This design was run with modified .lib files in place of the original ASAP7 PDK's. Gate delays, capacitances and power were changed (see the excerpt below), so these are not the results of the original ASAP7. The PDK's .lef, .gds and wire RC files are unchanged.

--- src/rtl/bus_arbiter_rr_pkg.sv ---
// rtl/bus_arbiter_rr_pkg.sv - shared types, sizes and round-robin pick helper
package bus_arbiter_rr_pkg;

  localparam int NUM_REQ = 4;
  localparam int SEL_W   = 2;

  typedef enum logic {
    IDLE  = 1'b0,
    OWNED = 1'b1
  } state_t;

  // First requesting index in the order base, base+1, base+2, base+3 (mod 4).
  // Walking the offsets from high to low lets the smallest offset win.
  function automatic logic [SEL_W-1:0] rr_pick(input logic [NUM_REQ-1:0] req,
                                               input logic [SEL_W-1:0]   base);
    logic [SEL_W-1:0] pick;
    logic [SEL_W-1:0] idx;
    pick = base;
    for (int i = NUM_REQ - 1; i >= 0; i--) begin
      idx = base + SEL_W'(i);
      if (req[idx]) pick = idx;
    end
    return pick;
  endfunction

endpackage

--- src/rtl/mux_4to1.sv ---
// rtl/mux_4to1.sv - 4:1 select mux for data words
module mux_4to1 #(
  parameter int W = 32
) (
  input  logic [1:0]   sel,
  input  logic [W-1:0] d0,
  input  logic [W-1:0] d1,
  input  logic [W-1:0] d2,
  input  logic [W-1:0] d3,
  output logic [W-1:0] y
);

  // Plain index select
  always_comb begin
    y = d0;
    case (sel)
      2'd0: y = d0;
      2'd1: y = d1;
      2'd2: y = d2;
      2'd3: y = d3;
      default: y = d0;
    endcase
  end

endmodule

--- src/rtl/bus_arbiter_rr.sv ---
// rtl/bus_arbiter_rr.sv - 4-way round-robin bus arbiter with bounded hold time
module bus_arbiter_rr
  import bus_arbiter_rr_pkg::*;
#(
  parameter int DATA_W   = 32,
  parameter int MAX_HOLD = 8
) (
  input  logic              clk,
  input  logic              reset,
  input  logic [3:0]        req,
  input  logic [DATA_W-1:0] data_in_0,
  input  logic [DATA_W-1:0] data_in_1,
  input  logic [DATA_W-1:0] data_in_2,
  input  logic [DATA_W-1:0] data_in_3,
  output logic [3:0]        grant,
  output logic [1:0]        sel,
  output logic              busy,
  output logic [DATA_W-1:0] data_out
);

  localparam int CNT_W = $clog2(MAX_HOLD);
  localparam logic [CNT_W-1:0] HOLD_LAST = CNT_W'(MAX_HOLD - 1);

  state_t             state, state_n;
  logic [SEL_W-1:0]   ptr, ptr_n;
  logic [SEL_W-1:0]   sel_n;
  logic [CNT_W-1:0]   hold_cnt, hold_cnt_n;
  logic [NUM_REQ-1:0] grant_n;
  logic [SEL_W-1:0]   base;
  logic [SEL_W-1:0]   pick;
  logic               release_now;
  logic [DATA_W-1:0]  mux_y;

  // All arbiter registers; reset drops the grant without waiting for a clock
  always_ff @(posedge clk or posedge reset) begin
    if (reset) begin
      state    <= IDLE;
      ptr      <= '0;
      sel      <= '0;
      hold_cnt <= '0;
      grant    <= '0;
    end else begin
      state    <= state_n;
      ptr      <= ptr_n;
      sel      <= sel_n;
      hold_cnt <= hold_cnt_n;
      grant    <= grant_n;
    end
  end

  // Next owner selection; a release searches from owner+1 so the owner comes last
  always_comb begin
    state_n     = state;
    ptr_n       = ptr;
    sel_n       = sel;
    hold_cnt_n  = hold_cnt;
    grant_n     = grant;
    base        = (state == OWNED) ? sel + 2'd1 : ptr;
    pick        = rr_pick(req, base);
    release_now = !req[sel] || (hold_cnt == HOLD_LAST);

    case (state)
      IDLE: begin
        grant_n    = '0;
        hold_cnt_n = '0;
        if (|req) begin
          state_n = OWNED;
          sel_n   = pick;
          grant_n = NUM_REQ'(1) << pick;
        end
      end
      OWNED: begin
        if (release_now) begin
          ptr_n      = sel + 2'd1;
          hold_cnt_n = '0;
          if (|req) begin
            sel_n   = pick;
            grant_n = NUM_REQ'(1) << pick;
          end else begin
            state_n = IDLE;
            grant_n = '0;
          end
        end else begin
          hold_cnt_n = hold_cnt + CNT_W'(1);
        end
      end
      default: begin
        state_n = IDLE;
        grant_n = '0;
      end
    endcase
  end

  assign busy = (state == OWNED);

  mux_4to1 #(.W(DATA_W)) u_mux (
    .sel (sel),
    .d0  (data_in_0),
    .d1  (data_in_1),
    .d2  (data_in_2),
    .d3  (data_in_3),
    .y   (mux_y)
  );

  assign data_out = busy ? mux_y : '0;

endmodule
--- config.mk ---
export PLATFORM = asap7
export DESIGN_NAME = bus_arbiter_rr
export DESIGN_NICKNAME = d
export VERILOG_FILES = /design/src/rtl/bus_arbiter_rr_pkg.sv /design/src/rtl/mux_4to1.sv /design/src/rtl/bus_arbiter_rr.sv
export SDC_FILE = /design/constraint.sdc
export NUM_CORES = 1
export LEC_CHECK = 0
export ABC_CLOCK_PERIOD_IN_PS = 201
export BC_NLDM_LIB_FILES = /design/modified/asap7sc7p5t_AO_RVT_FF_nldm_211120.lib /design/modified/asap7sc7p5t_INVBUF_RVT_FF_nldm_220122.lib /design/modified/asap7sc7p5t_OA_RVT_FF_nldm_211120.lib /design/modified/asap7sc7p5t_SIMPLE_RVT_FF_nldm_211120.lib /design/modified/asap7sc7p5t_SEQ_RVT_FF_nldm_220123.lib
export BUFFER_PORTS_ARGS = -buffer_cell BUFx2_ASAP7_75t_R
export CORE_MARGIN = 1
export CORE_UTILIZATION = 35
export CORNER = BC
export CTS_CLUSTER_DIAMETER = 50
export DETAILED_ROUTE_END_ITERATION = 7
export PLACE_DENSITY = 0.69
export REMOVE_ABC_BUFFERS = 1
export SLEW_MARGIN = 10
export SYNTH_ARGS = -nofsm -noshare
export SYNTH_HDL_FRONTEND = slang
export SYNTH_SLANG_ARGS = --single-unit
--- constraint.sdc ---
# times in ps, capacitances in fF
create_clock -name clk -period 201 [get_ports clk]
set_input_delay 40.2 -clock clk [delete_from_list [all_inputs] [get_ports clk]]
set_output_delay 40.2 -clock clk [all_outputs]
set_load 5 [all_outputs]
--- asap7_excerpts/config.mk ---
# Excerpt of asap7/config.mk
# A value set with ?= is a default, which the design's own settings replace.
export DONT_USE_CELLS          = *x1p*_ASAP7* *xp*_ASAP7*
export DONT_USE_CELLS          += SDF* ICG*
export IO_PLACER_H             ?= M4
export IO_PLACER_V             ?= M5
export MIN_ROUTING_LAYER       ?= M2
export MIN_CLK_ROUTING_LAYER   ?= M4
export MAX_ROUTING_LAYER       ?= M7
--- asap7_excerpts/tech.lef ---
# Excerpt of asap7/lef/asap7_tech_1x_201209.lef
LAYER M2
  TYPE ROUTING ;
  DIRECTION HORIZONTAL ;
  WIDTH 0.018 ;
  PITCH 0.045 0.036 ;
END M2
LAYER M3
  TYPE ROUTING ;
  DIRECTION VERTICAL ;
  PITCH 0.036 ;
  WIDTH 0.018 ;
END M3
LAYER M4
  TYPE ROUTING ;
  DIRECTION HORIZONTAL ;
  PITCH 0.048 ;
  WIDTH 0.024 ;
END M4
LAYER M5
  TYPE ROUTING ;
  DIRECTION VERTICAL ;
  PITCH 0.048 ;
  WIDTH 0.024 ;
END M5
LAYER M6
  TYPE ROUTING ;
  DIRECTION HORIZONTAL ;
  PITCH 0.064 ;
  WIDTH 0.032 ;
END M6
LAYER M7
  TYPE ROUTING ;
  DIRECTION VERTICAL ;
  PITCH 0.064 ;
  WIDTH 0.032 ;
  TYPE ROUTING ;
  DIRECTION VERTICAL ;
END M7
# Excerpt of asap7/lef/asap7sc7p5t_28_R_1x_220121a.lef
SITE asap7sc7p5t
  CLASS CORE ;
  SIZE 0.054 BY 0.270 ;
END asap7sc7p5t
--- asap7_excerpts/setRC.tcl ---
# Excerpt of asap7/setRC.tcl
# kohm/um and fF/um, for estimates until the routed wires are extracted.
set_layer_rc -layer M2 -resistance 4.62311E-02 -capacitance 1.84542E-01
set_layer_rc -layer M3 -resistance 3.63251E-02 -capacitance 1.53955E-01
set_layer_rc -layer M4 -resistance 2.03083E-02 -capacitance 1.89434E-01
set_layer_rc -layer M5 -resistance 1.93005E-02 -capacitance 1.71593E-01
set_layer_rc -layer M6 -resistance 1.18619E-02 -capacitance 1.76146E-01
set_layer_rc -layer M7 -resistance 1.25311E-02 -capacitance 1.47030E-01
set_wire_rc -signal -resistance 3.23151E-02 -capacitance 1.73323E-01
set_wire_rc -clock -resistance 5.13971E-02 -capacitance 1.44549E-01
--- asap7_excerpts/modified/cells.lib ---
/* modified .lib (not the original values) */
/* Excerpt of the modified library that the flow read. Cells: for some kinds of gate, the type with
   the most total area after synthesis of run 1. Some cells of the worst setup path after synthesis
   of run 1 are included. Some of that path's arcs have their delay table, with only the index
   points near the path's slews and loads. Where several tables fit an arc's edges, the slowest sets
   its delay; tables that set no delay on this path are left out. The other tables are samples, cut
   to their first index points. Units and nominal conditions, the same in each file, are given once.
   Everything else is left out. */
/* /design/modified/asap7sc7p5t_AO_RVT_FF_nldm_211120.lib (modified) */
library (asap7sc7p5t_AO_RVT_FF_nldm_211120) {
  delay_model : table_lookup;
  capacitive_load_unit (1,ff);
  leakage_power_unit : "1pW";
  time_unit : "1ps";
  voltage_unit : "1V";
  nom_voltage : 0.77;
  lu_table_template (delay_template_7x7_x1) {
    variable_1 : input_net_transition;
    variable_2 : total_output_net_capacitance;
  }
  power_lut_template (power_template_7x7_x1) {
    variable_1 : input_transition_time;
    variable_2 : total_output_net_capacitance;
  }
  cell (AO21x1_ASAP7_75t_R) {
    area : 0.08748;
    leakage_power () {
      value : 84.4756;
    }
    pin (Y) {
      direction : output;
      function : "(A1 * A2) + (B)";
      timing () {
        related_pin : "B";
        timing_sense : positive_unate;
        timing_type : combinational;
        when : "(!A1 * A2)";
        cell_fall (delay_template_7x7_x1) {
          index_1 ("5, 10");
          index_2 ("0.72, 1.44");
          values ( \
            "10.3403, 11.8465", \
            "11.1095, 12.6169" \
          );
        }
      }
      internal_power () {
        related_pin : "B";
        when : "(!A1 * !A2)";
        rise_power (power_template_7x7_x1) {
          index_1 ("5, 10, 20");
          index_2 ("0.72, 1.44, 2.88");
          values ( \
            "0.100896, 0.105643, 0.109759", \
            "0.0960514, 0.0999572, 0.104218", \
            "0.0932148, 0.0967553, 0.101255" \
          );
        }
      }
    }
    pin (A1) {
      direction : input;
      capacitance : 0.595208;
    }
    pin (A2) {
      direction : input;
      capacitance : 0.608806;
    }
    pin (B) {
      direction : input;
      capacitance : 0.609084;
    }
  }
}
/* /design/modified/asap7sc7p5t_INVBUF_RVT_FF_nldm_220122.lib (modified) */
library (asap7sc7p5t_INVBUF_RVT_FF_nldm_211120) {
  lu_table_template (delay_template_7x7_x1) {
    variable_1 : input_net_transition;
    variable_2 : total_output_net_capacitance;
  }
  cell (BUFx2_ASAP7_75t_R) {
    area : 0.0729;
    leakage_power () {
      value : 62.6246;
    }
    pin (Y) {
      direction : output;
      function : "A";
    }
    pin (A) {
      direction : input;
      capacitance : 0.588583;
    }
  }
  cell (BUFx6f_ASAP7_75t_R) {
    area : 0.1458;
    pin (Y) {
      direction : output;
      function : "A";
      timing () {
        related_pin : "A";
        timing_sense : positive_unate;
        timing_type : combinational;
        cell_fall (delay_template_7x7_x1) {
          index_1 ("10, 20, 40");
          index_2 ("2.88, 5.76, 11.52");
          values ( \
            "13.2314, 14.8343, 17.5676", \
            "16.2762, 17.9039, 20.5871", \
            "20.6462, 22.3641, 25.1717" \
          );
        }
      }
    }
    pin (A) {
      direction : input;
      capacitance : 1.35982;
    }
  }
  cell (INVx1_ASAP7_75t_R) {
    area : 0.04374;
    leakage_power () {
      value : 20.5482;
    }
    pin (Y) {
      direction : output;
      function : "!A";
      timing () {
        related_pin : "A";
        timing_sense : negative_unate;
        timing_type : combinational;
        cell_rise (delay_template_7x7_x1) {
          index_1 ("5, 10, 20");
          index_2 ("0.72, 1.44, 2.88");
          values ( \
            "5.0451, 6.96343, 10.7198", \
            "6.48081, 8.59696, 12.3364", \
            "8.51261, 11.3235, 15.7528" \
          );
        }
      }
    }
    pin (A) {
      direction : input;
      capacitance : 0.923017;
    }
  }
}
/* /design/modified/asap7sc7p5t_OA_RVT_FF_nldm_211120.lib (modified) */
library (asap7sc7p5t_OA_RVT_FF_nldm_211120) {
  lu_table_template (delay_template_7x7_x1) {
    variable_1 : input_net_transition;
    variable_2 : total_output_net_capacitance;
  }
  cell (OA211x2_ASAP7_75t_R) {
    area : 0.11664;
    leakage_power () {
      value : 94.4882;
    }
    pin (Y) {
      direction : output;
      function : "(A1 * B * C) + (A2 * B * C)";
      timing () {
        related_pin : "B";
        timing_sense : positive_unate;
        timing_type : combinational;
        when : "(A1 * A2 * C)";
        cell_fall (delay_template_7x7_x1) {
          index_1 ("5, 10");
          index_2 ("2.88, 5.76");
          values ( \
            "19.0614, 22.1253", \
            "20.1202, 23.1912" \
          );
        }
      }
    }
    pin (A1) {
      direction : input;
      capacitance : 0.627753;
    }
    pin (A2) {
      direction : input;
      capacitance : 0.661686;
    }
    pin (B) {
      direction : input;
      capacitance : 0.50694;
    }
    pin (C) {
      direction : input;
      capacitance : 0.518823;
    }
  }
}
/* /design/modified/asap7sc7p5t_SIMPLE_RVT_FF_nldm_211120.lib (modified) */
library (asap7sc7p5t_SIMPLE_RVT_FF_nldm_250407) {
  lu_table_template (delay_template_7x7) {
    variable_1 : input_net_transition;
    variable_2 : total_output_net_capacitance;
  }
  power_lut_template (power_template_7x7) {
    variable_1 : input_transition_time;
    variable_2 : total_output_net_capacitance;
  }
  cell (AND2x2_ASAP7_75t_R) {
    area : 0.08748;
    cell_leakage_power : 64.8865;
    leakage_power () {
      value : 64.8865;
    }
    pin (Y) {
      direction : output;
      function : "(A * B)";
      timing () {
        related_pin : "A";
        timing_sense : positive_unate;
        timing_type : combinational;
        cell_fall (delay_template_7x7) {
          index_1 ("10, 20, 40");
          index_2 ("1.44, 2.88");
          values ( \
            "11.2131, 12.7473", \
            "13.4747, 15.0097", \
            "17.0555, 18.6582" \
          );
        }
      }
      internal_power () {
        related_pin : "B";
        rise_power (power_template_7x7) {
          index_1 ("5, 10, 20");
          index_2 ("1.44, 2.88, 5.76");
          values ( \
            "0.513952, 0.531115, 0.547634", \
            "0.50618, 0.521182, 0.539373", \
            "0.4964, 0.505679, 0.525164" \
          );
        }
      }
    }
    pin (A) {
      direction : input;
      capacitance : 0.542906;
    }
    pin (B) {
      direction : input;
      capacitance : 0.553931;
    }
  }
  cell (NAND2x1_ASAP7_75t_R) {
    area : 0.08748;
    cell_leakage_power : 64.2601;
    leakage_power () {
      value : 64.2601;
    }
    pin (Y) {
      direction : output;
      function : "(!A) + (!B)";
      timing () {
        related_pin : "A";
        timing_sense : negative_unate;
        timing_type : combinational;
        cell_rise (delay_template_7x7) {
          index_1 ("5, 10");
          index_2 ("0.72, 1.44, 2.88");
          values ( \
            "4.88561, 6.14704, 8.59906", \
            "5.91821, 7.18717, 9.65588" \
          );
        }
      }
    }
    pin (A) {
      direction : input;
      capacitance : 1.30557;
    }
    pin (B) {
      direction : input;
      capacitance : 1.30747;
    }
  }
  cell (NOR2x1_ASAP7_75t_R) {
    area : 0.08748;
    cell_leakage_power : 37.6158;
    leakage_power () {
      value : 37.6158;
    }
    pin (Y) {
      direction : output;
      function : "(!A * !B)";
      timing () {
        related_pin : "A";
        timing_sense : negative_unate;
        timing_type : combinational;
        cell_rise (delay_template_7x7) {
          index_1 ("5, 10");
          index_2 ("0.72, 1.44, 2.88");
          values ( \
            "6.72714, 8.60009, 12.2633", \
            "7.93548, 9.86821, 13.5498" \
          );
        }
      }
    }
    pin (A) {
      direction : input;
      capacitance : 1.37269;
    }
    pin (B) {
      direction : input;
      capacitance : 1.39128;
    }
  }
  cell (OR2x2_ASAP7_75t_R) {
    area : 0.08748;
    cell_leakage_power : 97.1871;
    leakage_power () {
      value : 97.1871;
    }
    pin (Y) {
      direction : output;
      function : "(A) + (B)";
      timing () {
        related_pin : "B";
        timing_sense : positive_unate;
        timing_type : combinational;
        cell_fall (delay_template_7x7) {
          index_1 ("5, 10");
          index_2 ("1.44, 2.88");
          values ( \
            "15.9005, 18.2989", \
            "17.3614, 19.764" \
          );
        }
      }
    }
    pin (A) {
      direction : input;
      capacitance : 0.798025;
    }
    pin (B) {
      direction : input;
      capacitance : 0.795138;
    }
  }
  cell (TIEHIx1_ASAP7_75t_R) {
    area : 0.04374;
    cell_leakage_power : 0.639986;
    leakage_power () {
      value : 0.639986;
    }
    pin (H) {
      direction : output;
      function : "1";
    }
  }
  cell (XNOR2x2_ASAP7_75t_R) {
    area : 0.16038;
    cell_leakage_power : 94.1626;
    leakage_power () {
      value : 94.1626;
    }
    pin (Y) {
      direction : output;
      function : "(A * B) + (!A * !B)";
      timing () {
        related_pin : "A";
        timing_sense : non_unate;
        timing_type : combinational;
        cell_rise (delay_template_7x7) {
          index_1 ("5, 10");
          index_2 ("1.44, 2.88");
          values ( \
            "13.0632, 14.4917", \
            "13.7911, 15.223" \
          );
        }
      }
    }
    pin (A) {
      direction : input;
      capacitance : 1.32033;
    }
    pin (B) {
      direction : input;
      capacitance : 1.23749;
    }
  }
}
/* /design/modified/asap7sc7p5t_SEQ_RVT_FF_nldm_220123.lib (modified) */
library (asap7sc7p5t_SEQ_RVT_FF_nldm_220123) {
  lu_table_template (delay_template_7x7) {
    variable_1 : input_net_transition;
    variable_2 : total_output_net_capacitance;
  }
  power_lut_template (passive_power_template_7x1) {
    variable_1 : input_transition_time;
  }
  cell (DFFASRHQNx1_ASAP7_75t_R) {
    area : 0.37908;
    leakage_power () {
      value : 162.07;
    }
    pin (QN) {
      direction : output;
      function : "IQN";
      timing () {
        related_pin : "CLK";
        timing_sense : non_unate;
        timing_type : rising_edge;
        cell_fall (delay_template_7x7) {
          index_1 ("5, 10");
          index_2 ("0.72, 1.44");
          values ( \
            "29.2179, 32.3526", \
            "30.4437, 33.5823" \
          );
        }
      }
    }
    pin (CLK) {
      direction : input;
      capacitance : 0.719507;
      internal_power () {
        when : "(!D * !RESETN * !SETN * !QN)";
        rise_power (passive_power_template_7x1) {
          index_1 ("5, 10");
          values ( \
            "0.2007, 0.197796" \
          );
        }
      }
    }
    pin (D) {
      direction : input;
      capacitance : 0.891503;
    }
    pin (RESETN) {
      direction : input;
      capacitance : 1.14816;
    }
    pin (SETN) {
      direction : input;
      capacitance : 1.66518;
    }
    ff (IQN,IQNN) {
      clear : "!SETN";
      clocked_on : "CLK";
      next_state : "!D";
      preset : "!RESETN";
    }
  }
}
(results with the modified .lib)
Use of the excerpt's cells after synthesis of run 1.
Cells by type: AND2x2 (count 67, total area 5.861 um2); AO21x1 (count 67, total area 5.861 um2); DFFASRHQNx1 (count 12, total area 4.549 um2); OA211x2 (count 36, total area 4.199 um2); OR2x2 (count 35, total area 3.062 um2); BUFx2 (count 22, total area 1.604 um2); INVx1 (count 13, total area 0.569 um2); NAND2x1 (count 4, total area 0.350 um2); NOR2x1 (count 4, total area 0.350 um2); BUFx6f (count 2, total area 0.292 um2); XNOR2x2 (count 1, total area 0.160 um2); TIEHIx1 (count 1, total area 0.044 um2); types not in the excerpt (18) (count 38, total area 4.797 um2); total (count 302, total area 31.697 um2).

Worst setup path after synthesis of run 1, arc by arc. Ideal clock, no wire load.

Path type: reg-to-output. Clock arrival at the launching flip-flop: 0.0 ps.

Arcs: DFFASRHQNx1 (arc CLK -> QN, edge in and out rise -> fall, input transition 0.0 ps, output load 1.36 fF, arc delay 30.8 ps, output arrival 30.8 ps); BUFx6f (arc A -> Y, edge in and out fall -> fall, input transition 14.8 ps, output load 10.14 fF, arc delay 18.4 ps, output arrival 49.1 ps); BUFx3 (arc A -> Y, edge in and out fall -> fall, input transition 12.0 ps, output load 5.38 fF, arc delay 18.2 ps, output arrival 67.3 ps); BUFx2 (arc A -> Y, edge in and out fall -> fall, input transition 12.1 ps, output load 5.32 fF, arc delay 20.9 ps, output arrival 88.2 ps); AND2x2 (arc A -> Y, edge in and out fall -> fall, input transition 16.1 ps, output load 0.61 fF, arc delay 11.7 ps, output arrival 99.9 ps); AO21x1 (arc B -> Y, edge in and out fall -> fall, input transition 3.7 ps, output load 0.79 fF, arc delay 10.3 ps, output arrival 110.2 ps); OR2x2 (arc B -> Y, edge in and out fall -> fall, input transition 5.3 ps, output load 0.50 fF, arc delay 14.4 ps, output arrival 124.6 ps); OA211x2 (arc B -> Y, edge in and out fall -> fall, input transition 5.8 ps, output load 5.00 fF, arc delay 21.5 ps, output arrival 146.1 ps).

Arrival time: 146.1 ps. Required time: 160.8 ps. Slack: 14.7 ps.

(results with the modified .lib)
==> results of run 1 <==
-- through the flow --
step | hold WS (ps) | util [%] | std cells | setup TNS (ps)
after floorplan | 40.0 | - | 286 | -4943
after global placement | 37.8 | 52.7 | 537 | 0
after detailed placement | 38.1 | 52.7 | 537 | 0
after CTS | 33.5 | 56.4 | 550 | -742
after global routing | 32.8 | 58.4 | 556 | -859
final | 31.1 | 58.4 | 556 | -712
-- cell usage in the layout (no fill, tap or decap), types with 3 or more instances in the layout --
cell type / n
AND2x2: 64
AND2x4: 4
AND3x1: 3
AO21x1: 67
AO32x1: 5
BUFx12f: 4
BUFx2: 145
BUFx3: 12
BUFx4f: 7
BUFx6f: 32
DFFASRHQNx1: 12
INVx1: 13
NAND2x1: 4
NOR2x1: 4
OA211x2: 36
OA21x2: 7
OA31x2: 3
OR2x2: 35
TIEHIx1: 12
-- kinds of logic (layout without fill, tap and decap cells) --
group                     after synthesis  count (layout)
and+or+nand+nor                       119             119
xor gates and xnor gates                2               2
buffers and inverters                  42             217
AOI/OAI and AO/OA                     126             126
DFF                                    12              12
other                                   1              12
-- worst max-delay path by stage --
| stage | endpoint | slack, ps |
|---|---|---|
| 6_report | data_out[26] | -23 |
| 5_1_grt | data_out[3] | -28 |
| 4_1_cts | data_out[9] | -25 |
| 3_5_place_dp | data_out[0] | 9 |
| 3_3_place_gp | data_out[0] | 11 |
| 2_1_floorplan | data_out[0] | -138 |
-- state kept, by name (all words and copies together), names as in the netlist --
signal and count:
grant 4, hold_cnt 3, ptr 2, sel 2
busy 1
-- cell usage after synthesis (2+ instances only) --
cell / count
BUFx3: 3
OA31x2: 3
AO21x1: 67
NAND2x1: 4
BUFx2: 22
DFFASRHQNx1: 12
OA211x2: 36
AO211x2: 2
OR4x1: 2
AND3x1: 3
NOR2x1: 4
OA21x2: 7
AOI211x1: 2
INVx1: 13
AOI21x1: 2
BUFx6f: 2
AND2x2: 67
OR2x2: 35
AO32x1: 5
-- layout make-up --
| class | instances | area (sq um) |
|---|---|---|
| Clock buffer | 4 | 0.452 |
| Fill cell | 485 | 36.1 |
| Tap cell | 68 | 1.98 |
| Multi-Input combinational cell | 247 | 24.4 |
| Sequential cell | 12 | 4.55 |
| Timing Repair Buffer | 197 | 17.9 |
| Tie cell | 12 | 0.525 |
| Timing Repair inverter | 1 | 0.0583 |
| Inverter | 15 | 0.744 |
-- layer usage --
metal  track usage, %  vias up
M1                  -     1412
M6                  0        0
M2               17.6     1768
M7                  0        -
M4               9.83       86
M3               18.3      321
M5               4.20        2
-- worst register-to-register path, delay by kind of cell (launching register included) --
kind            cells  stage delay [ps]
compound gates      2               45
simple gates        2               44
buf+inv             1               33
flops               1               50
-- power by group through the flow --
| stage | Clock, mW | Sequential, mW | Combinational [mW] |
|---|---|---|---|
| final | 0.0794 | 0.115 | 1.97 |
| after global routing | 0.0811 | 0.118 | 2.03 |
| after CTS | 0.0789 | 0.117 | 1.85 |
| after detailed placement | 0 | 0.120 | 1.64 |
| after global placement | 0 | 0.119 | 1.63 |
| after floorplan | 0 | 0.208 | 1.23 |
-- timing repair --
action / CTS / global route
hold buffers: 0 / 0
pin swaps: 0 / 4
setup buffers: 3 / 1
gates cloned: 6 / 5
endpoints found under the setup margin: 32 / 33
gates resized for setup: 73 / 39
==> results, run 1 <==
- The run finished, with violations left.
- The checks that failed: setup timing.
- After clock tree synthesis, the clock-pin slew on the worst setup and hold paths is 24 ps.
- The die is 11.5 microns wide.
- The highest net fanout along the worst path is 6.
- In the synthesized netlist the dominant register cell turns out to be DFFASRHQNx1.
- The floorplan has 34 rows.
- The netlist uses 30 different library cells.
- The clock reaches the later pin of the worst-skew pair after ~34 ps.
- The cell internal power dissipation is 1.03 mW.
- Summing all placed instances gives a cell area of between 40 and 50 sq um.
- Net switching is between 50% and 60% of the power.
- For this run, the post-layout net count is 623.
- STA classifies the critical path endpoint as an output port.
- The number of setup violations in the final report is 32.
- The wire length on M3 is 514 microns.
- Summed over all nets, the switching power comes to between 1 and 1.5 mW.
- The clock network is responsible for 3.7% of the overall power.
- Setup repair after global routing could not meet its margin everywhere.
- In the detailed route, the total length drawn on M4 is ~230 microns.
- VDD sags by at most 8160 uV.
- In this run the tightest slew margin relative to its limit is 68.4%.
- The portion of synthesized cell area occupied by the leading cell type is 18.5%.
- 0 antenna diodes ended up in the layout.
- Summing the areas of all xor and xnor instances in the mapped netlist gives under 10% of the synthesized area.
- The root buffer cell chosen for the clock tree is BUFx2.
- The time the final worst path needs with I/O delays and setup is ~220 ps.
- The leading area contributor after synthesis is AND2x2.
- The class of the tightest hold or removal check is primary input to asynchronous set/reset pin.
- Summed over all cells, the static leakage comes to 27.1 nW.
- The achievable frequency is between 4000 and 5000 MHz.
- The congestion estimate from routability-driven global placement came to ~0.63.
- The depth of the worst register-to-register path is 5.
- The area share of fa/ha/maj cells after synthesis is 0%.
- In the routed design, unresolved DRC markers number 0.
- The post-synthesis instance area is approximately 32 sq um.
- In this run the critical register-to-register path is launched from sel[1]$_DFFE_PP0P_.
- The half-perimeter wire length after placement is 868 microns.
- In the routed layout, each cell is associated on average with a via count of roughly 6.5.
- The area added between synthesis and finish is 59.8%.
- The critical path is of the flop to output port type.
- Summed over all layers, the routed wires come to approximately 1200 microns.
- The largest family of logic cells by synthesized area is compound AO/OA/AOI/OAI gates.
- The launching element type of the critical path is a flop.
- Summing the areas of all and, or, nand and nor instances in the mapped netlist gives 33.4% of the synthesized area.
- The actual transition at the worst max-transition pin is between 100 and 150 ps.
- The count of buffers added on input and output ports is 172.
- The final instance area is slightly above 50 sq um.
- The vertical extent of the die is 11.5 microns.
- For this configuration, the core starts out at a cell density of 36.5%.
- The power per cell area is 42,700 nW/um^2.
- The post-route netlist has 73.4% of its cells at a drive strength greater than 1.
- Max-cap violations in this run came to 0.
- For this block, the initial DRC count from the detailed router was 67.
- The placement-stage worst setup slack is 8.54 ps.
- The logic gate share of total power is 91.0%.
- For this design, the slowest cell found on the critical path is DFFASRHQNx1.
- After synthesis the netlist holds a flip-flop and latch count of 12.
- The data arrival time of the critical path is 184 ps.
- For flop-to-flop paths, the worst setup slack is just over 20 ps.
- The die covers 133 sq um.
- The core region area is between 80 and 90 sq um.
- The number of hold-slack violations in the final timing report was 0.
- The detailed router placed 3,589 vias in this run.
- The max-slew violation count is 0.
- In this design, the stage delay of the slowest critical-path cell is 41 ps.
- In the final routing, the length of wire on M2 measures approximately 350 microns.
- After global routing the overflow that remains totals 0.
- The via count of the first global-routing pass was 3,564.
- The gate count of the mapped netlist is 302.
- Entering global routing, the biggest net connects 32 pins.
- In this run, flip-flops and latches consume 5.3% of the power.
- In the post-route analysis, the smallest setup slack over all paths is -23.5 ps.
- In this run the worst setup path begins at sel[0]$_DFFE_PP0P_.
- The CTS H-tree depth is 1.
- For this run, the number of Yosys warnings is 1.
- For this design, the sink count on the clock tree is 12.
- After detailed routing, the average wire length per cell comes to 2.11 microns.
- At the worst endpoint, the required time is between 150 and 200 ps.
- The complex-gate fraction of the synthesized area is 42.0%.
- The post-route total power is 2.16 mW.
- After synthesis, the share of flip-flops with an asynchronous set or reset is 100%.
- The part of the Yosys area used for sequential elements is 14.4%.
- TritonCTS built the clock tree.
- The I/O pin count is 173.
- By area the synthesized netlist is led by AND2x2 18%, AO21x1 18%, DFFASRHQNx1 14%.
- The buffer and inverter count on the worst path is 4.
- Between clock sinks in the finished design, the worst skew comes to 3.09 ps.
- The mean instance size in the synthesized netlist is 0.105 sq um.
- Counting the buffers created by CTS gives 3.
- The end of the worst register-to-register path is grant[1]$_DFFE_PP0P_.
- The pre-antenna-repair detailed-routing pass consisted of 3 iterations.
- In this run the number of cells on the critical path is 7.
- The buffer depth of the longest clock path is 2.
- The detail route stage leaves a number of antenna-violating nets equal to 0.
- Global routing used about 10% of the available tracks across all layers.
- The wire length of the first global-routing pass is 1720 microns.
- The worst path uses 112% of the clock period.
- The kind of cell with the highest combined delay along the critical path is buffers and inverters.
- Walking the worst path, the cells encountered are BUFx3, INVx4, BUFx4f, AO21x1, OR2x2, OA211x2, BUFx6f.
Power figures use the tool's default switching activity.
==> run 2, diff against run 1 <==
Settings changed: CORE_ASPECT_RATIO set to 0.9.
(results with the modified .lib)
==> run 2 against run 1 <==
Compared with the run above: the flow still finishes with violations (setup timing); clock-buffer cell count is the same; register-to-register slack worse by 6 ps; sequential cell count unchanged; cell count unchanged; clock skew is 0.65 ps lower; via count increased by 0.59%; sequential share of layout area shrank 0.13 points; critical path depth is the same; cell area is 1.5% higher; global-route usage increased by 0.14 points; non-clock buffer count increased by 3; worst hold slack better by 2.4 ps.
==> results, run 2 (same netlist as run 1, synthesis figures left out) <==
- The area growth from synthesis to layout is 62.2%.
- The sequential fraction of design power is 5.2% (about the same).
- The number of flip-flops in the largest register is 4 (unchanged).
- The max-slew violation count is 0 (unchanged).
- The I/O pin count is 173 (unchanged).
- The clock sink total is 12 (unchanged).
- The achievable frequency came to 4520 MHz (+1.4%).
- The core region area came to 89.0 sq um (+2.6%).
- The layout filler cell count is 517 (+6.6%).
- The largest net degree at the start of global routing is 30 (-6.3%).
- The cell internal power dissipation is 1.08 mW (+4.2%).
- The number of placement rows is 33 (-2.9%).
- The final period utilization is 110% (-1.5 points).
- In the final layout, the registers with the most flip-flops are grant (4), hold_cnt (3).
- The routed length on M4 is 219 microns (-5.6%).
- The checks that failed: setup timing.
- The count of placed standard cells in the final layout, fillers left out came to 556 (unchanged).
- The detail-routed net length per standard cell was 2.06 microns (-2.6%).
- The post-route total power is 2.21 mW (+2.3%).
- The data arrival time of the critical path is 181 ps (-3 ps).
- The min-delay analysis places its worst path in the category primary input to asynchronous set/reset pin.
- The buffer depth of the longest clock path is 2 (unchanged).
- The required time reported for the critical path endpoint is 161 ps (about the same).
- The leakage dissipation was 27.7 nW (+2.4%).
- The detailed router's first-iteration violation count is 65 (-3.0%).
- The total CTS buffers is 3 (unchanged).
- The actual transition at the worst max-transition pin is 97.5 ps (-3.74 ps).
- The largest voltage drop on the vdd net is 10,700 uV (+31%).
- The fraction of final layout cells with drive strength greater than 1 is 73.5% (+0.11 points).
- The critical path in this run is classified as flop to output port.
- The proportion of total power due to net switching is 51.2% (-0.91 points).
- The number of setup violations in the final report is 33 (+3.1%).
- The global-route congestion overflow total is 0 (unchanged).
- The worst-case register-to-register setup slack is 15 ps (-6 ps).
- The run finished, with violations left.
- Leaving out fill and tap cells, the most frequent cell in the layout is BUFx2.
- More flip-flops sit in one register than any other, and that register is grant.
- The highest net fanout along the worst path is 8 (+2).
- The quantity of hold-fixing buffers added after cts is 0 (unchanged).
- The wire length on M2 is 336 microns (-3.7%).
- The last weighted congestion value of the routability-driven placer came to 0.603 (-4.3%).
- The root buffer cell chosen for the clock tree is BUFx2.
- The post-CTS clock slew at the launch and capture registers of the worst setup and hold paths was 21 ps (-3 ps).
- The slowest cell on the critical path is DFFASRHQNx1.
- The clock latency at the later pin of the worst-skew pair was 32 ps (about the same).
- The buffer and inverter count on the worst path is 4 (unchanged).
- The share of total power in the clock network is 3.4% (-0.3 points).
- Traced cell by cell, the critical path runs through BUFx6f, INVx6, BUFx12f, AO21x1, OR2x2, OA211x2, BUFx6f.
- The number of nets with antenna violations after detailed routing is 0 (unchanged).
- The aggregate routed wire length is 1140 microns (-2.6%).
- The delay contributed by the slowest stage of the critical path came to 41 ps (about the same).
- The time the final worst path needs with I/O delays and setup is 221 ps (-3.11 ps).
- Setup repair after global routing could not meet its margin everywhere.
- The die width is 12.0 microns (+4.5%).
- The worst setup slack after layout came to -20.4 ps (+3.11 ps).
- The wire length on M3 is 499 microns (-2.9%).
- The power per cell area is 43,000 nW/um^2 (+0.78%).
- The initial core utilization is 35.6% (-0.93 points).
- The logic gate share of total power is 91.4% (+0.4 points).
- The half-perimeter wire length after placement is 882 microns (+1.6%).
- The vertical extent of the die is 11.0 microns (-4.2%).
- The max-slew headroom at the worst pin is 69.5% (+1.2 points).
- The vias per cell is 6.49 (+0.59%).
- In the layout the commonest cells are 145 x BUFx2, 67 x AO21x1, 65 x AND2x2.
- The setup clock skew after layout is 2.44 ps (-0.645 ps).
- The global-route usage over all layers is 10.2% (+0.14 points).
- The worst setup path is launched from a flop.
- The area enclosed by the die boundary came to 133 sq um (about the same).
- The wire length of the first global-routing pass is 1750 microns (+1.5%).
- By instance count, the cell type seen most on the critical path is BUFx6f.
- The final sum of negative setup slack was -619 ps (+93.2 ps).
- The DRC violation count after routing came to 0 (unchanged).
- The via count is 3,610 (+0.59%).
- The net count of the finished layout is 625 (+0.32%).
- The number of violations of the max-capacitance limit came to 0 (unchanged).
- TritonCTS built the clock tree.
- The number of hold-slack violations in the final timing report came to 0 (unchanged).
- The net load switching power is 1.13 mW (+0.49%).
- The instance count after placement with tap cells included is 537 (unchanged).
- The antenna diode instance count came to 0 (unchanged).
- The dominant delay contributor by cell family on the critical path is buffers and inverters.
- The CTS H-tree depth is 1 (unchanged).
- The worst setup path is captured at an output port.
- The count of buffers from port buffering is 172 (unchanged).
- The detailed-routing iteration count for the pre-antenna-repair pass is 3 (unchanged).
- The via count of the first global-routing pass is 3,518 (-1.3%).
==> run 2: path summary, 6_finish.rpt <==
check / end / startpoint / cells after the start
min in group clk: grant[1]$_DFFE_PP0P_ / grant[1]$_DFFE_PP0P_ / 2
worst min-delay path: hold_cnt[2]$_DFF_PP0_ / reset / 2
max in group asynchronous: busy$_DFF_PP0_ / reset / 2
worst max-delay path: data_out[15] / sel[0]$_DFFE_PP0P_ / 7
worst max register to register: hold_cnt[2]$_DFF_PP0_ / sel[0]$_DFFE_PP0P_ / 7
worst min register to register: grant[1]$_DFFE_PP0P_ / grant[1]$_DFFE_PP0P_ / 2
==> run 2: what timing repair did <==
action / in CTS / in global routing
setup endpoints to repair: 32 / 33
gates resized for setup: 120 / 7
setup buffers: 5 / 0
gates cloned: 8 / 2
pin swaps: 30 / 14
==> run 2: per-stage QoR <==
stage	hold WS [ps]	setup WS, ps	area, sq um	utilization [%]
after floorplan	40.0	-138	30.0	-
after global placement	37.4	11.7	46.0	51.6
after detailed placement	37.6	11.2	46.0	51.6
after CTS	33.7	-17.0	51.0	57.3
after global routing	34.8	-23.4	51.4	57.8
final	33.5	-20.4	51.4	57.8
==> run 2: worst register-to-register path, delay by kind of cell (launching register included) <==
family	cells	stage delay, ps
AOI/OAI and AO/OA	1	21
buffers and inverters	3	55
and+or+nand+nor	3	59
DFF	1	41
==> run 2: final cells by class <==
| type | instances | area (sq um) | area share [%] |
|---|---|---|---|
| inverters | 15 | 0.773 | 1.50 |
| clock buffers | 4 | 0.452 | 0.879 |
| repair buffers | 200 | 18.8 | 36.6 |
| flip-flops and latches | 12 | 4.55 | 8.85 |
| well taps | 66 | 1.92 | 3.74 |
| multi-input cells | 247 | 24.3 | 47.4 |
| tie cells | 12 | 0.525 | 1.02 |
==> run 2: power groups by stage <==
stage / combinational [mW] / sequential [mW] / clock, mW
6_report: 2.02 / 0.114 / 0.0750
5_1_grt: 2.09 / 0.116 / 0.0788
4_1_cts: 2.00 / 0.112 / 0.0760
3_5_place_dp: 1.65 / 0.121 / 0
3_3_place_gp: 1.64 / 0.119 / 0
2_1_floorplan: 1.23 / 0.208 / 0
==> run 2: layer usage <==
metal | global-route usage (%) | part of all wire (%)
M6 | 0 | 0
M5 | 4.69 | 7.8
M4 | 9.27 | 19
M2 | 17.5 | 29
M7 | 0 | 0
M3 | 19.0 | 44
==> run 3, diff against run 2 <==
Settings changed: CORE_ASPECT_RATIO 0.9 to 1.1.
(results with the modified .lib)
==> run 3 against run 2 <==
Compared with the run above: the run still ends with setup timing unresolved; clock power rose by 0.7%; fmax fell by 0.11%; critical path depth did not move; clock-buffer cell count did not move; critical endpoint is now data_out[16].
==> results, run 3 (same netlist as run 1, synthesis figures left out) <==
- The instance count after placement with tap cells included came to 543 (+1.1%).
- The time the final worst path needs with I/O delays and setup is 222 ps (+0.240 ps).
- The count of placed standard cells in the final layout, fillers left out was 559 (+0.54%).
- The number of hold-slack violations in the final timing report is 0 (unchanged).
- The share of total power in the clock network was 3.5% (about the same).
- The checks that failed: setup timing.
- The setup clock skew after layout is 2.26 ps (-0.184 ps).
- The half-perimeter wire length after placement is 837 microns (-5.1%).
- The most common library cell in the layout ignoring fill and taps is BUFx2.
- The quantity of hold-fixing buffers added after cts came to 0 (unchanged).
- The delay contributed by the slowest stage of the critical path is 42 ps (about the same).
- The setup path with the least slack is of type flop to output port.
- The net count of the finished layout is 622 (-0.48%).
- In the layout the commonest cells are 145 x BUFx2, 67 x AO21x1, 66 x AND2x2.
- The wire length of the first global-routing pass was 1710 microns (-2.3%).
- Setup repair after global routing could not meet its margin everywhere.
- The largest individual stage delay along the critical path comes from the cell DFFASRHQNx1.
- The post-CTS clock slew at the launch and capture registers of the worst setup and hold paths was 21 ps (about the same).
- The net load switching power is 1.10 mW (-2.5%).
- The clock latency at the later pin of the worst-skew pair is 32 ps (about the same).
- The register with the most flip-flops is grant.
- The cell at the root of the clock tree is BUFx2.
- The number of setup violations in the final report was 32 (-3.0%).
- The sort of element at the end of the critical path is an output port.
- The vertical extent of the die came to 12.0 microns (+8.6%).
- The vias per cell was 6.25 (-3.7%).
- The max-slew violation count was 0 (unchanged).
- The layout filler cell count is 511 (-1.2%).
- The area enclosed by the die boundary is 133 sq um (about the same).
- By instance count, the cell type seen most on the critical path is BUFx6f.
- The last weighted congestion value of the routability-driven placer is 0.603 (about the same).
- The worst hold path belongs to the class primary input to asynchronous set/reset pin.
- The buffer depth of the longest clock path is 2 (unchanged).
- The global-route congestion overflow total is 0 (unchanged).
- The number of nets with antenna violations after detailed routing is 0 (unchanged).
- The DRC violation count after routing came to 0 (unchanged).
- The largest net degree at the start of global routing is 37 (+23%).
- The largest voltage drop on the vdd net is 10,900 uV (+1.6%).
- The core region area is 87.7 sq um (-1.5%).
- The proportion of total power due to net switching is 51.2% (about the same).
- The global-route usage over all layers was 9.90% (-0.29 points).
- The cell internal power dissipation is 1.05 mW (-2.4%).
- The final sum of negative setup slack is -623 ps (-4.77 ps).
- The area used by multi-input combinational logic is 24.3 sq um (-0.24%).
- The area added between synthesis and finish is 60.4%.
- The logic gate share of total power came to 91.4% (about the same).
- The utilization after layout is 58.0% (+0.26 points).
- The number of violations of the max-capacitance limit is 0 (unchanged).
- The clock tree from TritonCTS is done.
- The CTS H-tree depth came to 1 (unchanged).
- The detailed router's first-iteration violation count is 65 (unchanged).
- The data arrival time of the critical path is 181 ps (about the same).
- The number of flip-flops in the largest register was 4 (unchanged).
- The flow ran to the end, but the final reports show violations.
- The total CTS buffers was 3 (unchanged).
- The aggregate routed wire length is 1090 microns (-5.1%).
- The final period utilization is 110% (+0.12 points).
- The count of buffers from port buffering was 172 (unchanged).
- The area taken by flip-flops and latches is 4.55 sq um (unchanged).
- The leakage dissipation was 27.1 nW (-2.1%).
- The I/O pin count is 173 (unchanged).
- The sequential fraction of design power is 5.1% (about the same).
- The via count of the first global-routing pass is 3,512 (-0.17%).
- The required time reported for the critical path endpoint came to 161 ps (about the same).
- The fraction of final layout cells with drive strength greater than 1 was 73.3% (-0.16 points).
- The largest registers in the layout are grant (4), hold_cnt (3).
- The highest net fanout along the worst path is 12 (+4).
- The power per cell area is 42,400 nW/um^2 (-1.4%).
- The initial core utilization is 36.2% (+0.55 points).
- The clock sink total is 12 (unchanged).
- The via count is 3,494 (-3.2%).
- The number of placement rows is 36 (+9.1%).
- The detailed-routing iteration count for the pre-antenna-repair pass is 4 (+1).
- The actual transition at the worst max-transition pin was 98.7 ps (+1.22 ps).
- The launching element type of the critical path is a flop.
- The achievable frequency is 4510 MHz (-0.11%).
- Traced cell by cell, the critical path runs through BUFx6f, BUFx12f, AND2x2, AO21x1, OR2x2, OA211x2, BUFx6f.
- The max-slew headroom at the worst pin was 69.2% (-0.38 points).
- The die width is 11.1 microns (-8.0%).
- The worst setup slack after layout was -20.6 ps (-0.240 ps).
- The detail-routed net length per standard cell is 1.94 microns (-5.6%).
- The antenna diode instance count is 0 (unchanged).
run 3: path summary, 6_finish.rpt:
check	startpoint	to	slack, ps	cells past startpoint
min in group clk	req[1]	sel[1]$_DFFE_PP0P_	37	4
worst max-delay path	sel[0]$_DFFE_PP0P_	data_out[16]	-21	7
worst min register to register	grant[0]$_DFFE_PP0P_	grant[0]$_DFFE_PP0P_	37	2
max in group asynchronous	reset	ptr[1]$_DFFE_PP0P_	151	2
worst min-delay path	reset	grant[0]$_DFFE_PP0P_	33	2
worst max register to register	sel[0]$_DFFE_PP0P_	grant[2]$_DFFE_PP0P_	20	7
run 3: per-stage QoR:
stage                     area (sq um)  hold WS (ps)  total power, mW  setup WS (ps)
after floorplan                   30.0          40.0             1.44           -138
after global placement            46.2          37.3             1.77           11.5
after detailed placement          46.2          37.4             1.77           10.2
after CTS                         50.8          33.6             2.16          -19.7
after global routing              50.9          34.3             2.24          -25.7
final                             50.9          33.0             2.16          -20.6
run 3: per-layer routing:
metal / share of wire, % / vias up / track usage, % / routed length, microns
M1: - / 1410 / - / -
M2: 31 / 1710 / 18.3 / 338
M3: 40 / 300 / 16.6 / 438
M4: 20 / 74 / 9.85 / 221
M5: 8.2 / 0 / 4.81 / 89
M6: 0 / 0 / 0 / 0
M7: 0 / - / 0 / 0
run 3: area by class of cell:
type / count / area share (%)
clock buffer: 4 / 0.889
timing repair buffer: 197 / 35.8
sequential: 12 / 8.94
multi-input combinational: 247 / 47.8
tap: 72 / 4.13
tie: 12 / 1.03
inverter: 15 / 1.40
run 3: power by group through the flow:
stage	Combinational, mW	Sequential (mW)	Clock, mW
detailed placement	1.64	0.128	0
CTS	1.98	0.109	0.0767
floorplan	1.23	0.208	0
global route	2.05	0.111	0.0795
finish	1.97	0.109	0.0755
global placement	1.64	0.127	0
run 3: repair_timing:
action | in CTS | in global routing
setup buffers | 8 | 0
gates resized for setup | 111 | 1
gates cloned | 4 | 0
endpoints found under the setup margin | 33 | 32
run 3: worst max-delay path, delay by kind of cell (launching register included):
kind,cells,cell delay (ps)
buf+inv,3,50
flops,1,42
compound gates,2,28
simple gates,2,25
